## src/rtl/thistle_pkg.sv

```systemverilog
// Shared constants and arbiter state encoding for the RAM sharing logic.
package thistle_pkg;

  localparam int unsigned ADDR_W = 4;
  localparam int unsigned DATA_W = 8;

  typedef enum logic [1:0] {
    ST_CPU     = 2'b00,
    ST_WAIT    = 2'b01,
    ST_LOAD    = 2'b10,
    ST_RELEASE = 2'b11
  } arb_state_t;

endpackage

```

## src/rtl/arb_wait_timer.sv

```systemverilog
// Wait timer: counts cycles spent waiting for a CPU boundary; flags the last allowed cycle.
module arb_wait_timer #(
  parameter int unsigned WAIT_MAX = 255
) (
  input  logic clk,
  input  logic rst,
  input  logic clr,
  input  logic inc,
  output logic tc_c
);

  localparam int unsigned CNT_W = 8;

  logic [CNT_W-1:0] count;

  // Clear has priority over increment.
  always_ff @(posedge clk) begin
    if (rst) begin
      count <= '0;
    end else if (clr) begin
      count <= '0;
    end else if (inc) begin
      count <= count + CNT_W'(1);
    end
  end

  assign tc_c = (count == CNT_W'(WAIT_MAX - 1));

endmodule

```

## src/rtl/ram_arbiter.sv

```systemverilog
// Arbitrates the single program/data RAM between the CPU datapath and the program loader.
module ram_arbiter
  import thistle_pkg::*;
#(
  parameter int unsigned WAIT_MAX = 255
) (
  input  logic              clk,
  input  logic              rst,
  input  logic [ADDR_W-1:0] cpu_addr,
  input  logic              cpu_ri,
  input  logic [DATA_W-1:0] cpu_wdata,
  input  logic              cpu_boundary,
  input  logic              cpu_hlt,
  output logic              cpu_hold,
  output logic [DATA_W-1:0] cpu_rdata,
  input  logic              ld_req,
  output logic              ld_gnt,
  output logic              ld_nack,
  input  logic              ld_valid,
  input  logic              ld_we,
  input  logic [ADDR_W-1:0] ld_addr,
  input  logic [DATA_W-1:0] ld_wdata,
  output logic [DATA_W-1:0] ld_rdata,
  output logic              ld_rvalid,
  output logic [ADDR_W:0]   ld_wr_cnt,
  output logic [ADDR_W-1:0] ram_addr,
  output logic              ram_we,
  output logic [DATA_W-1:0] ram_wdata,
  input  logic [DATA_W-1:0] ram_rdata
);

  localparam logic [ADDR_W:0] WR_CNT_MAX = {1'b1, {ADDR_W{1'b0}}};

  arb_state_t state;
  arb_state_t state_nxt;
  logic       nack_nxt;
  logic       tmr_clr;
  logic       tmr_inc;
  logic       tmr_tc;
  logic       load_rd;
  logic       load_wr;

  arb_wait_timer #(
    .WAIT_MAX (WAIT_MAX)
  ) u_wait_timer (
    .clk  (clk),
    .rst  (rst),
    .clr  (tmr_clr),
    .inc  (tmr_inc),
    .tc_c (tmr_tc)
  );

  // State register.
  always_ff @(posedge clk) begin
    if (rst) begin
      state <= ST_CPU;
    end else begin
      state <= state_nxt;
    end
  end

  // Next-state logic; a dropped request always wins, then a boundary grant, then timeout.
  always_comb begin
    state_nxt = state;
    nack_nxt  = 1'b0;
    tmr_clr   = 1'b0;
    tmr_inc   = 1'b0;
    case (state)
      ST_CPU: begin
        if (ld_req) begin
          state_nxt = ST_WAIT;
          tmr_clr   = 1'b1;
        end
      end
      ST_WAIT: begin
        if (!ld_req) begin
          state_nxt = ST_RELEASE;
        end else if (cpu_boundary || cpu_hlt) begin
          state_nxt = ST_LOAD;
        end else if (tmr_tc) begin
          state_nxt = ST_RELEASE;
          nack_nxt  = 1'b1;
        end else begin
          tmr_inc = 1'b1;
        end
      end
      ST_LOAD: begin
        if (!ld_req) begin
          state_nxt = ST_RELEASE;
        end
      end
      ST_RELEASE: begin
        if (!ld_req) begin
          state_nxt = ST_CPU;
        end
      end
      default: state_nxt = ST_CPU;
    endcase
  end

  assign load_rd = (state == ST_LOAD) && ld_valid && !ld_we;
  assign load_wr = (state == ST_LOAD) && ld_valid && ld_we;

  // Registered handshake outputs, derived from the upcoming state.
  always_ff @(posedge clk) begin
    if (rst) begin
      cpu_hold  <= 1'b0;
      ld_gnt    <= 1'b0;
      ld_nack   <= 1'b0;
      ld_rvalid <= 1'b0;
      ld_wr_cnt <= '0;
    end else begin
      cpu_hold  <= (state_nxt != ST_CPU);
      ld_gnt    <= (state_nxt == ST_LOAD);
      ld_nack   <= nack_nxt;
      ld_rvalid <= load_rd;
      if ((state == ST_WAIT) && (state_nxt == ST_LOAD)) begin
        ld_wr_cnt <= '0;
      end else if (load_wr && (ld_wr_cnt != WR_CNT_MAX)) begin
        ld_wr_cnt <= ld_wr_cnt + (ADDR_W + 1)'(1);
      end
    end
  end

  // RAM port mux: CPU owns the RAM except while the loader is granted; no writes during release.
  always_comb begin
    ram_addr  = cpu_addr;
    ram_wdata = cpu_wdata;
    ram_we    = cpu_ri;
    case (state)
      ST_LOAD: begin
        ram_addr  = ld_addr;
        ram_wdata = ld_wdata;
        ram_we    = ld_valid && ld_we;
      end
      ST_RELEASE: ram_we = 1'b0;
      default: ;
    endcase
  end

  assign cpu_rdata = ram_rdata;
  assign ld_rdata  = ram_rdata;

  // The sequencer is frozen while the loader owns the RAM, so it must not strobe a write.
  a_no_cpu_ri_when_held : assert property (
    @(posedge clk) disable iff (rst)
      ((state == ST_LOAD) || (state == ST_RELEASE)) |-> !cpu_ri
  ) else $error("cpu_ri asserted while loader owns RAM");

endmodule

```

## config.mk

```make
export PLATFORM = asap7
export DESIGN_NAME = ram_arbiter
export DESIGN_NICKNAME = d
export VERILOG_FILES = /design/src/rtl/thistle_pkg.sv /design/src/rtl/arb_wait_timer.sv /design/src/rtl/ram_arbiter.sv
export SDC_FILE = /design/constraint.sdc
export NUM_CORES = 1
export LEC_CHECK = 0
export ABC_AREA = 1
export BUFFER_PORTS_ARGS = -buffer_cell BUFx2_ASAP7_75t_R
export CAP_MARGIN = 20
export CORE_MARGIN = 2
export CORE_UTILIZATION = 40
export CORNER = BC
export DETAILED_ROUTE_END_ITERATION = 8
export GPL_TIMING_DRIVEN = 0
export MAX_ROUTING_LAYER = M5
export PLACE_DENSITY = 0.75
export REMOVE_ABC_BUFFERS = 1
export SETUP_SLACK_MARGIN = 5.0
export SYNTH_ARGS = -nofsm -noshare
export SYNTH_HDL_FRONTEND = slang
export SYNTH_SLANG_ARGS = --single-unit
```

## constraint.sdc

```tcl
# times in ps, capacitances in fF
create_clock -name clk -period 236 [get_ports clk]
set_clock_uncertainty 5 [all_clocks]
set_input_delay 23.6 -clock clk [delete_from_list [all_inputs] [get_ports clk]]
set_output_delay 23.6 -clock clk [all_outputs]
set_load 5 [all_outputs]
```

==> metrics.yaml, run 1 <==
global_route:
  grt_pass1_wl_um: 691
  grtUsagem4_pct: 2.60
  first_global_vias: 1526
  grt_start_max_net_pins: 17
  use_m2_pct: 8.09
  global_route.overflow_total: 0
  top_usage_layer: "M2"
  grtUsageTotal_pct: 5.50
  m3_usage_pct: 7.01
synth:
  syn-mean-instance-area_um2: 0.116
  synthesis.yosys.warnings: 1
  synth_area_um2: 21.1
  synth.lib_cells_used.distinct: 25
  synth_largest_area_cell: "DFFHQNx1_ASAP7_75t_R"
  synth-seq-cells: 19
  yosys.area.top_type_share_pct: 26.2
  ys_seq_area_share_pct: 26.2
  synth_common_cells: "20 x BUFx2_ASAP7_75t_R, 20 x INVx1_ASAP7_75t_R, 20 x NAND2x1_ASAP7_75t_R"
  synth_top_cells_by_area: "DFFHQNx1_ASAP7_75t_R 26%, AOI21x1_ASAP7_75t_R 8.8%, NAND2x1_ASAP7_75t_R 8.3%"
  number_of_standard_cells_after_synthesis: 183
  dominantRegCellSynth: "DFFHQNx1_ASAP7_75t_R"
  asr_flop_ratio_synth_pct: 0
cts:
  ctsHtreeMaxLevel: 1
  worst_skew_pair_later_pin_latency_ps: 35
  cts_made_buffers: 3
  tritoncts: "built"
  cts.root.buffer_cell: "BUFx2_ASAP7_75t_R"
  worst_setup_hold_path_clk_slew_ps: 27
  tritoncts_num_sinks: 19
  cts_buffer_depth: 2
route:
  wire_per_inst_um: 1.58
  drt_drc_violations_left: 0
  dr_total_vias: 1544
  wl_um: 433
  drt_pre_antenna_iters: 2
  dr_vias_cell: 5.64
  route.antenna.remaining_nets: 0
  iteration_0_drc_count_of_the_detailed_router: 35
sta:
  tightest_slew_ps: 74.2
  tns_ps: 0
  period_needed_ps: 217
  upper_clock_frequency_limit_mhz: 4610
  setup_viol: 0
  rsz0062_at_grt: "no"
  relSlewSlack_pct: 76.8
  slew_violations: 0
  report.final.hold_viol_count: 0
  post-route-period-util_pct: 91.9
power_and_ir_drop:
  vdd_drop_max_v: 0.00328
  leakagePower_nw: 14.7
  p_per_area_mw_per_mm2: 12600
worst_setup_path:
  setup.worst_path.end_class: "output port"
  timing.critical_path.required_ps: 207
  r2r_slack_ps: 29
  cp_max_fo: 12
  cp-start-kind: "flip-flop"
  setup.worst_path.class: "reg2out"
  worstPathArrival_ps: 188
cells_and_area:
  n_antenna_cell: 0
  postLayoutCoreUtil_pct: 50.8
  syn_to_final_growth_pct: 21.2
  filler_cell_count: 268
  layout.nets: 263
  share_of_final_layout_standard_cells_stronger_than_drive_strength_1_pct: 41.0
placement:
  detailedPlacementHpwl_um: 364
  place.port_buffers: 53
  finalWeightedCongestion: 0.556
floorplan:
  die_w_um: 11.3
  initial_core_util_pct: 41.9
  rows: 26
  boundaryPins: 78
  area_of_the_die_um2: 127
  placeableCoreArea_um2: 50.4
  die_h_um: 11.3
outcome:
  outcome: "completed"
job:
  cap_viol_max_count: 0
worst_hold_path:
  min-delay-path-class: "in2reg"
[where the power goes]
part           total (W)  switching [W]  internal (W)  leakage (nW)
clock          0.0000857      0.0000399     0.0000458         0.359
combinational   0.000107      0.0000654     0.0000419          11.2
sequential      0.000131     0.00000341      0.000127          3.16
[state kept, by name (all words and copies together), names as in the netlist]
register	cells
cpu_hold	1
ld_wr_cnt	5
ld_rvalid	1
state	2
ld_gnt	1
u_wait_timer.count	8
ld_nack	1
[layer usage]
layer	wire, µm	part of all wire [%]
M5	64	15
M3	172	40
M7	0	0
M6	0	0
M4	48	11
M2	147	34
[stage by stage]
stage	setup slack [ps]	hold WS, ps	power, W	cell area [µm²]	instances
finish	19.0	4.36	0.000324	25.6	274
global route	9.38	3.03	0.000334	25.6	274
CTS	18.0	3.89	0.000327	25.6	274
detailed placement	11.9	33.0	0.000242	24.9	267
global placement	12.1	32.8	0.000241	24.9	267
floorplan	39.4	14.6	0.000208	19.5	162
[layout by cell type (no fill, tap or decap), types with 2 or more instances in the layout]
cell	netlist	routed
NOR2x2_ASAP7_75t_R	7	7
INVx1_ASAP7_75t_R	20	20
AND4x1_ASAP7_75t_R	2	2
AO21x1_ASAP7_75t_R	14	14
XOR2x2_ASAP7_75t_R	7	7
OA21x2_ASAP7_75t_R	3	3
NOR2x1_ASAP7_75t_R	9	9
INVx2_ASAP7_75t_R	4	4
NOR3x1_ASAP7_75t_R	2	2
NAND2x2_ASAP7_75t_R	3	3
DFFHQNx1_ASAP7_75t_R	19	18
BUFx2_ASAP7_75t_R	20	58
AOI21x1_ASAP7_75t_R	16	16
NAND2x1_ASAP7_75t_R	20	20
OAI21x1_ASAP7_75t_R	12	12
AND3x1_ASAP7_75t_R	16	16
[logic make-up after synthesis]
family	Yosys count	share of synthesized area [%]
XOR/XNOR	7	5.31
AND/OR/NAND/NOR	63	31.0
buffers and inverters	46	13.2
flip-flops	19	26.2
AO/OA/AOI/OAI	48	24.3
[worst max-delay path, stage by stage (launching register included)]
cell and delay (ps):
DFFHQNx2_ASAP7_75t_R 46, INVx1_ASAP7_75t_R 21, NOR2x1_ASAP7_75t_R 13, INVx1_ASAP7_75t_R 31
AO21x1_ASAP7_75t_R 20, BUFx2_ASAP7_75t_R 20
[final cells by class]
type                    instances  area [µm²]  area share (%)
flip-flops and latches         19        5.55            21.7
multi-input cells             118        12.8            50.0
clock buffers                   4       0.452            1.76
inverters                      25        1.20            4.67
well taps                      52        1.52            5.92
repair buffers                 56        4.10            16.0
[final timing paths]
kind                                       from                            endpoint  depth (start not counted)
max reg2reg                 state[1]$_SDFF_PP0_  u_wait_timer.count[3]$_SDFFE_PP0P_                          6
min reg2reg  u_wait_timer.count[1]$_SDFFE_PP0P_  u_wait_timer.count[1]$_SDFFE_PP0P_                          3
min                                         rst                 cpu_hold$_SDFF_PP0_                          3
max                         state[0]$_SDFF_PP0_                        ram_wdata[1]                          5
[what timing repair did]
action | 4_1_cts | 5_1_grt
hold buffers | 2 | 0
resized for setup | 1 | 0
setup buffers | 1 | 0
endpoints found under the setup margin | 13 | 0
endpoints found under the hold margin | 4 | 0
(Power assumes the default switching activity.)
==> run 2: changes to the inputs <==
CORE_ASPECT_RATIO = 1.1   (was unset)
RECOVER_POWER = 100   (was unset)
==> metrics.yaml, run 2 (synthesis gave the netlist of run 1 again) <==
sta:
  post-route-period-util_pct: 93.0  # was 91.9%
  tightest_slew_ps: 79.8  # was 74.2 ps
  report.final.hold_viol_count: 0  # unchanged
  relSlewSlack_pct: 75.1  # was 76.8%
  slew_violations: 0  # unchanged
  holdWs_ps: 5.48  # was 4.36 ps
  tns_ps: 0  # unchanged
  rsz0062_at_grt: "no"  # unchanged
  upper_clock_frequency_limit_mhz: 4560  # was 4610 MHz
  setup_viol: 0  # unchanged
  period_needed_ps: 219  # was 217 ps
worst_hold_path:
  holdPathStages: 3  # unchanged
  min-delay-path-class: "in2reg"  # unchanged
cts:
  worst_setup_hold_path_clk_slew_ps: 26  # was 27 ps
  tritoncts_num_sinks: 19  # unchanged
  worst_skew_pair_later_pin_latency_ps: 34  # was 35 ps
  cts.root.buffer_cell: "BUFx2_ASAP7_75t_R"  # unchanged
  cts_buffer_depth: 2  # unchanged
  ctsHtreeMaxLevel: 1  # unchanged
  tritoncts: "built"  # unchanged
  cts_made_buffers: 3  # unchanged
route:
  post_route_m2_wirelength_um: 148  # was 147 µm
  dr_wl_m4_um: 38  # was 48 µm
  m3_wirelength_um: 189  # was 172 µm
  wl_um: 453  # was 433 µm
  dr_total_vias: 1588  # was 1544
  drt_drc_violations_left: 0  # unchanged
  dr_vias_cell: 5.75  # was 5.64
  drt_pre_antenna_iters: 2  # unchanged
  iteration_0_drc_count_of_the_detailed_router: 42  # was 35
  route.antenna.remaining_nets: 0  # unchanged
  wire_per_inst_um: 1.64  # was 1.58 µm
worst_setup_path:
  r2r_cells: 6  # unchanged
  worstPathArrival_ps: 239  # was 188 ps
  crit_path_cell_trace: "INVx4, NOR2x2, NAND2x2, NOR2x1, OR2x2, AOI21x1"  # was INVx1, NOR2x1, INVx1, AO21x1, BUFx2
  setup.worst_path.end_class: "flip-flop"  # was output port
  crit_path_max_incr_delay_ps: 58  # was 46 ps
  worst-path-stages: 6  # was 5
  timing.critical_path.max_delay_family: "simple AND/OR/NAND/NOR gates"  # was buffers and inverters
  setup.worst_path.class: "reg2reg"  # was reg2out
  timing.critical_path.required_ps: 256  # was 207 ps
  cp_max_fo: 16  # was 12
  cp-start-kind: "flip-flop"  # unchanged
  buf_inv_stages_crit_path: 1  # was 3
  cp_slowest_cell: "DFFHQNx1_ASAP7_75t_R"  # was DFFHQNx2_ASAP7_75t_R
cells_and_area:
  mostFrequentLayoutCells: "58 x BUFx2_ASAP7_75t_R, 22 x INVx1_ASAP7_75t_R, 20 x NAND2x1_ASAP7_75t_R, 18 x DFFHQNx1_ASAP7_75t_R"  # was 58 x BUFx2_ASAP7_75t_R, 20 x INVx1_ASAP7_75t_R, 20 x NAND2x1_ASAP7_75t_R, 18 x DFFHQNx1_ASAP7_75t_R
  final-seq-area_um2: 5.55  # unchanged
  layout.nets: 263  # unchanged
  most_common_cell_after_layout_fill_and_taps_aside: "BUFx2_ASAP7_75t_R"  # unchanged
  n_antenna_cell: 0  # unchanged
  largest_register_ffs: 8  # unchanged
  reg_top3: "u_wait_timer.count x8, ld_wr_cnt x5, state x2"  # unchanged
  design_area_um2: 25.5  # was 25.6 µm²
  regMostFlops: "u_wait_timer.count"  # unchanged
  total_area_of_multi_input_combinational_cells_um2: 12.6  # was 12.8 µm²
  filler_cell_count: 299  # was 268
  share_of_final_layout_standard_cells_stronger_than_drive_strength_1_pct: 38.7  # was 41.0%
  fin_cells: 276  # was 274
  syn_to_final_growth_pct: 20.5  # was 21.2%
global_route:
  grt_pass1_wl_um: 736  # was 691 µm
  global_route.overflow_total: 0  # unchanged
  grt_start_max_net_pins: 17  # unchanged
  grtUsageTotal_pct: 5.65  # was 5.50%
  first_global_vias: 1639  # was 1526
outcome:
  outcome: "completed"  # unchanged
placement:
  post-place-cells: 269  # was 267
  finalWeightedCongestion: 0.570  # was 0.556
  dpl-instance-area_um2: 25.0  # was 24.9 µm²
  place.port_buffers: 53  # unchanged
  detailedPlacementHpwl_um: 376  # was 364 µm
power_and_ir_drop:
  vdd_drop_max_v: 0.00237  # was 0.00328 V
  p_per_area_mw_per_mm2: 12700  # was 12600 mW/mm²
  leakagePower_nw: 14.5  # was 14.7 nW
floorplan:
  area_of_the_die_um2: 127  # about the same
  die_h_um: 11.6  # was 11.3 µm
  placeableCoreArea_um2: 50.0  # was 50.4 µm²
  rows: 27  # was 26
  boundaryPins: 78  # unchanged
  die_w_um: 10.9  # was 11.3 µm
  initial_core_util_pct: 42.3  # was 41.9%
job:
  cap_viol_max_count: 0  # unchanged
[run 2: through the flow]
stage / setup slack [ps] / utilization [%] / power [W]
CTS: 18.4 / 51.4 / 0.000327
global route: 10.9 / 50.9 / 0.000335
detailed placement: 12.0 / 50.0 / 0.000242
global placement: 11.7 / 50.0 / 0.000242
floorplan: 39.4 / - / 0.000208
finish: 16.6 / 50.9 / 0.000323
[run 2: path summary, 6_finish.rpt]
kind                                      start                            endpoint  slack (ps)
min                                         rst                 cpu_hold$_SDFF_PP0_           5
max                         state[1]$_SDFF_PP0_  u_wait_timer.count[3]$_SDFFE_PP0P_          17
min reg2reg  u_wait_timer.count[1]$_SDFFE_PP0P_  u_wait_timer.count[1]$_SDFFE_PP0P_          48
max reg2reg                 state[1]$_SDFF_PP0_  u_wait_timer.count[3]$_SDFFE_PP0P_          17
[run 2: what timing repair did]
| item | CTS | global route |
|---|---|---|
| endpoints found under the hold margin | 4 | 0 |
| setup endpoints to repair | 13 | 0 |
| gates resized for setup | 1 | 0 |
| setup buffers | 1 | 0 |
| hold buffers | 2 | 0 |
[run 2: final cells by class]
type                    instances  area share [%]
clock buffers                   4            1.77
inverters                      25            4.58
multi-input cells             118            49.6
flip-flops and latches         19            21.8
well taps                      54            6.18
repair buffers                 56            16.1
[run 2: worst min-delay path, delay by kind of cell]
family | cells | cell delay (ps)
buf+inv | 2 | 27
compound gates | 1 | 7
[run 2: power by group]
group / switching (W) / total (W) / internal [W] / leakage, nW
logic: 0.0000656 / 0.000107 / 0.0000417 / 11.0
clock network: 0.0000395 / 0.0000854 / 0.0000459 / 0.359
registers: 0.00000340 / 0.000131 / 0.000127 / 3.16
[run 2: per-layer routing]
metal  vias to the layer above  track usage, %  part of all wire, %
M3                          73            7.85                   42
M6                           0               -                    0
M1                         654               -                    -
M7                           -               -                    0
M4                          64            1.80                  8.4
M5                           0            4.02                   17
M2                         797            7.90                   33
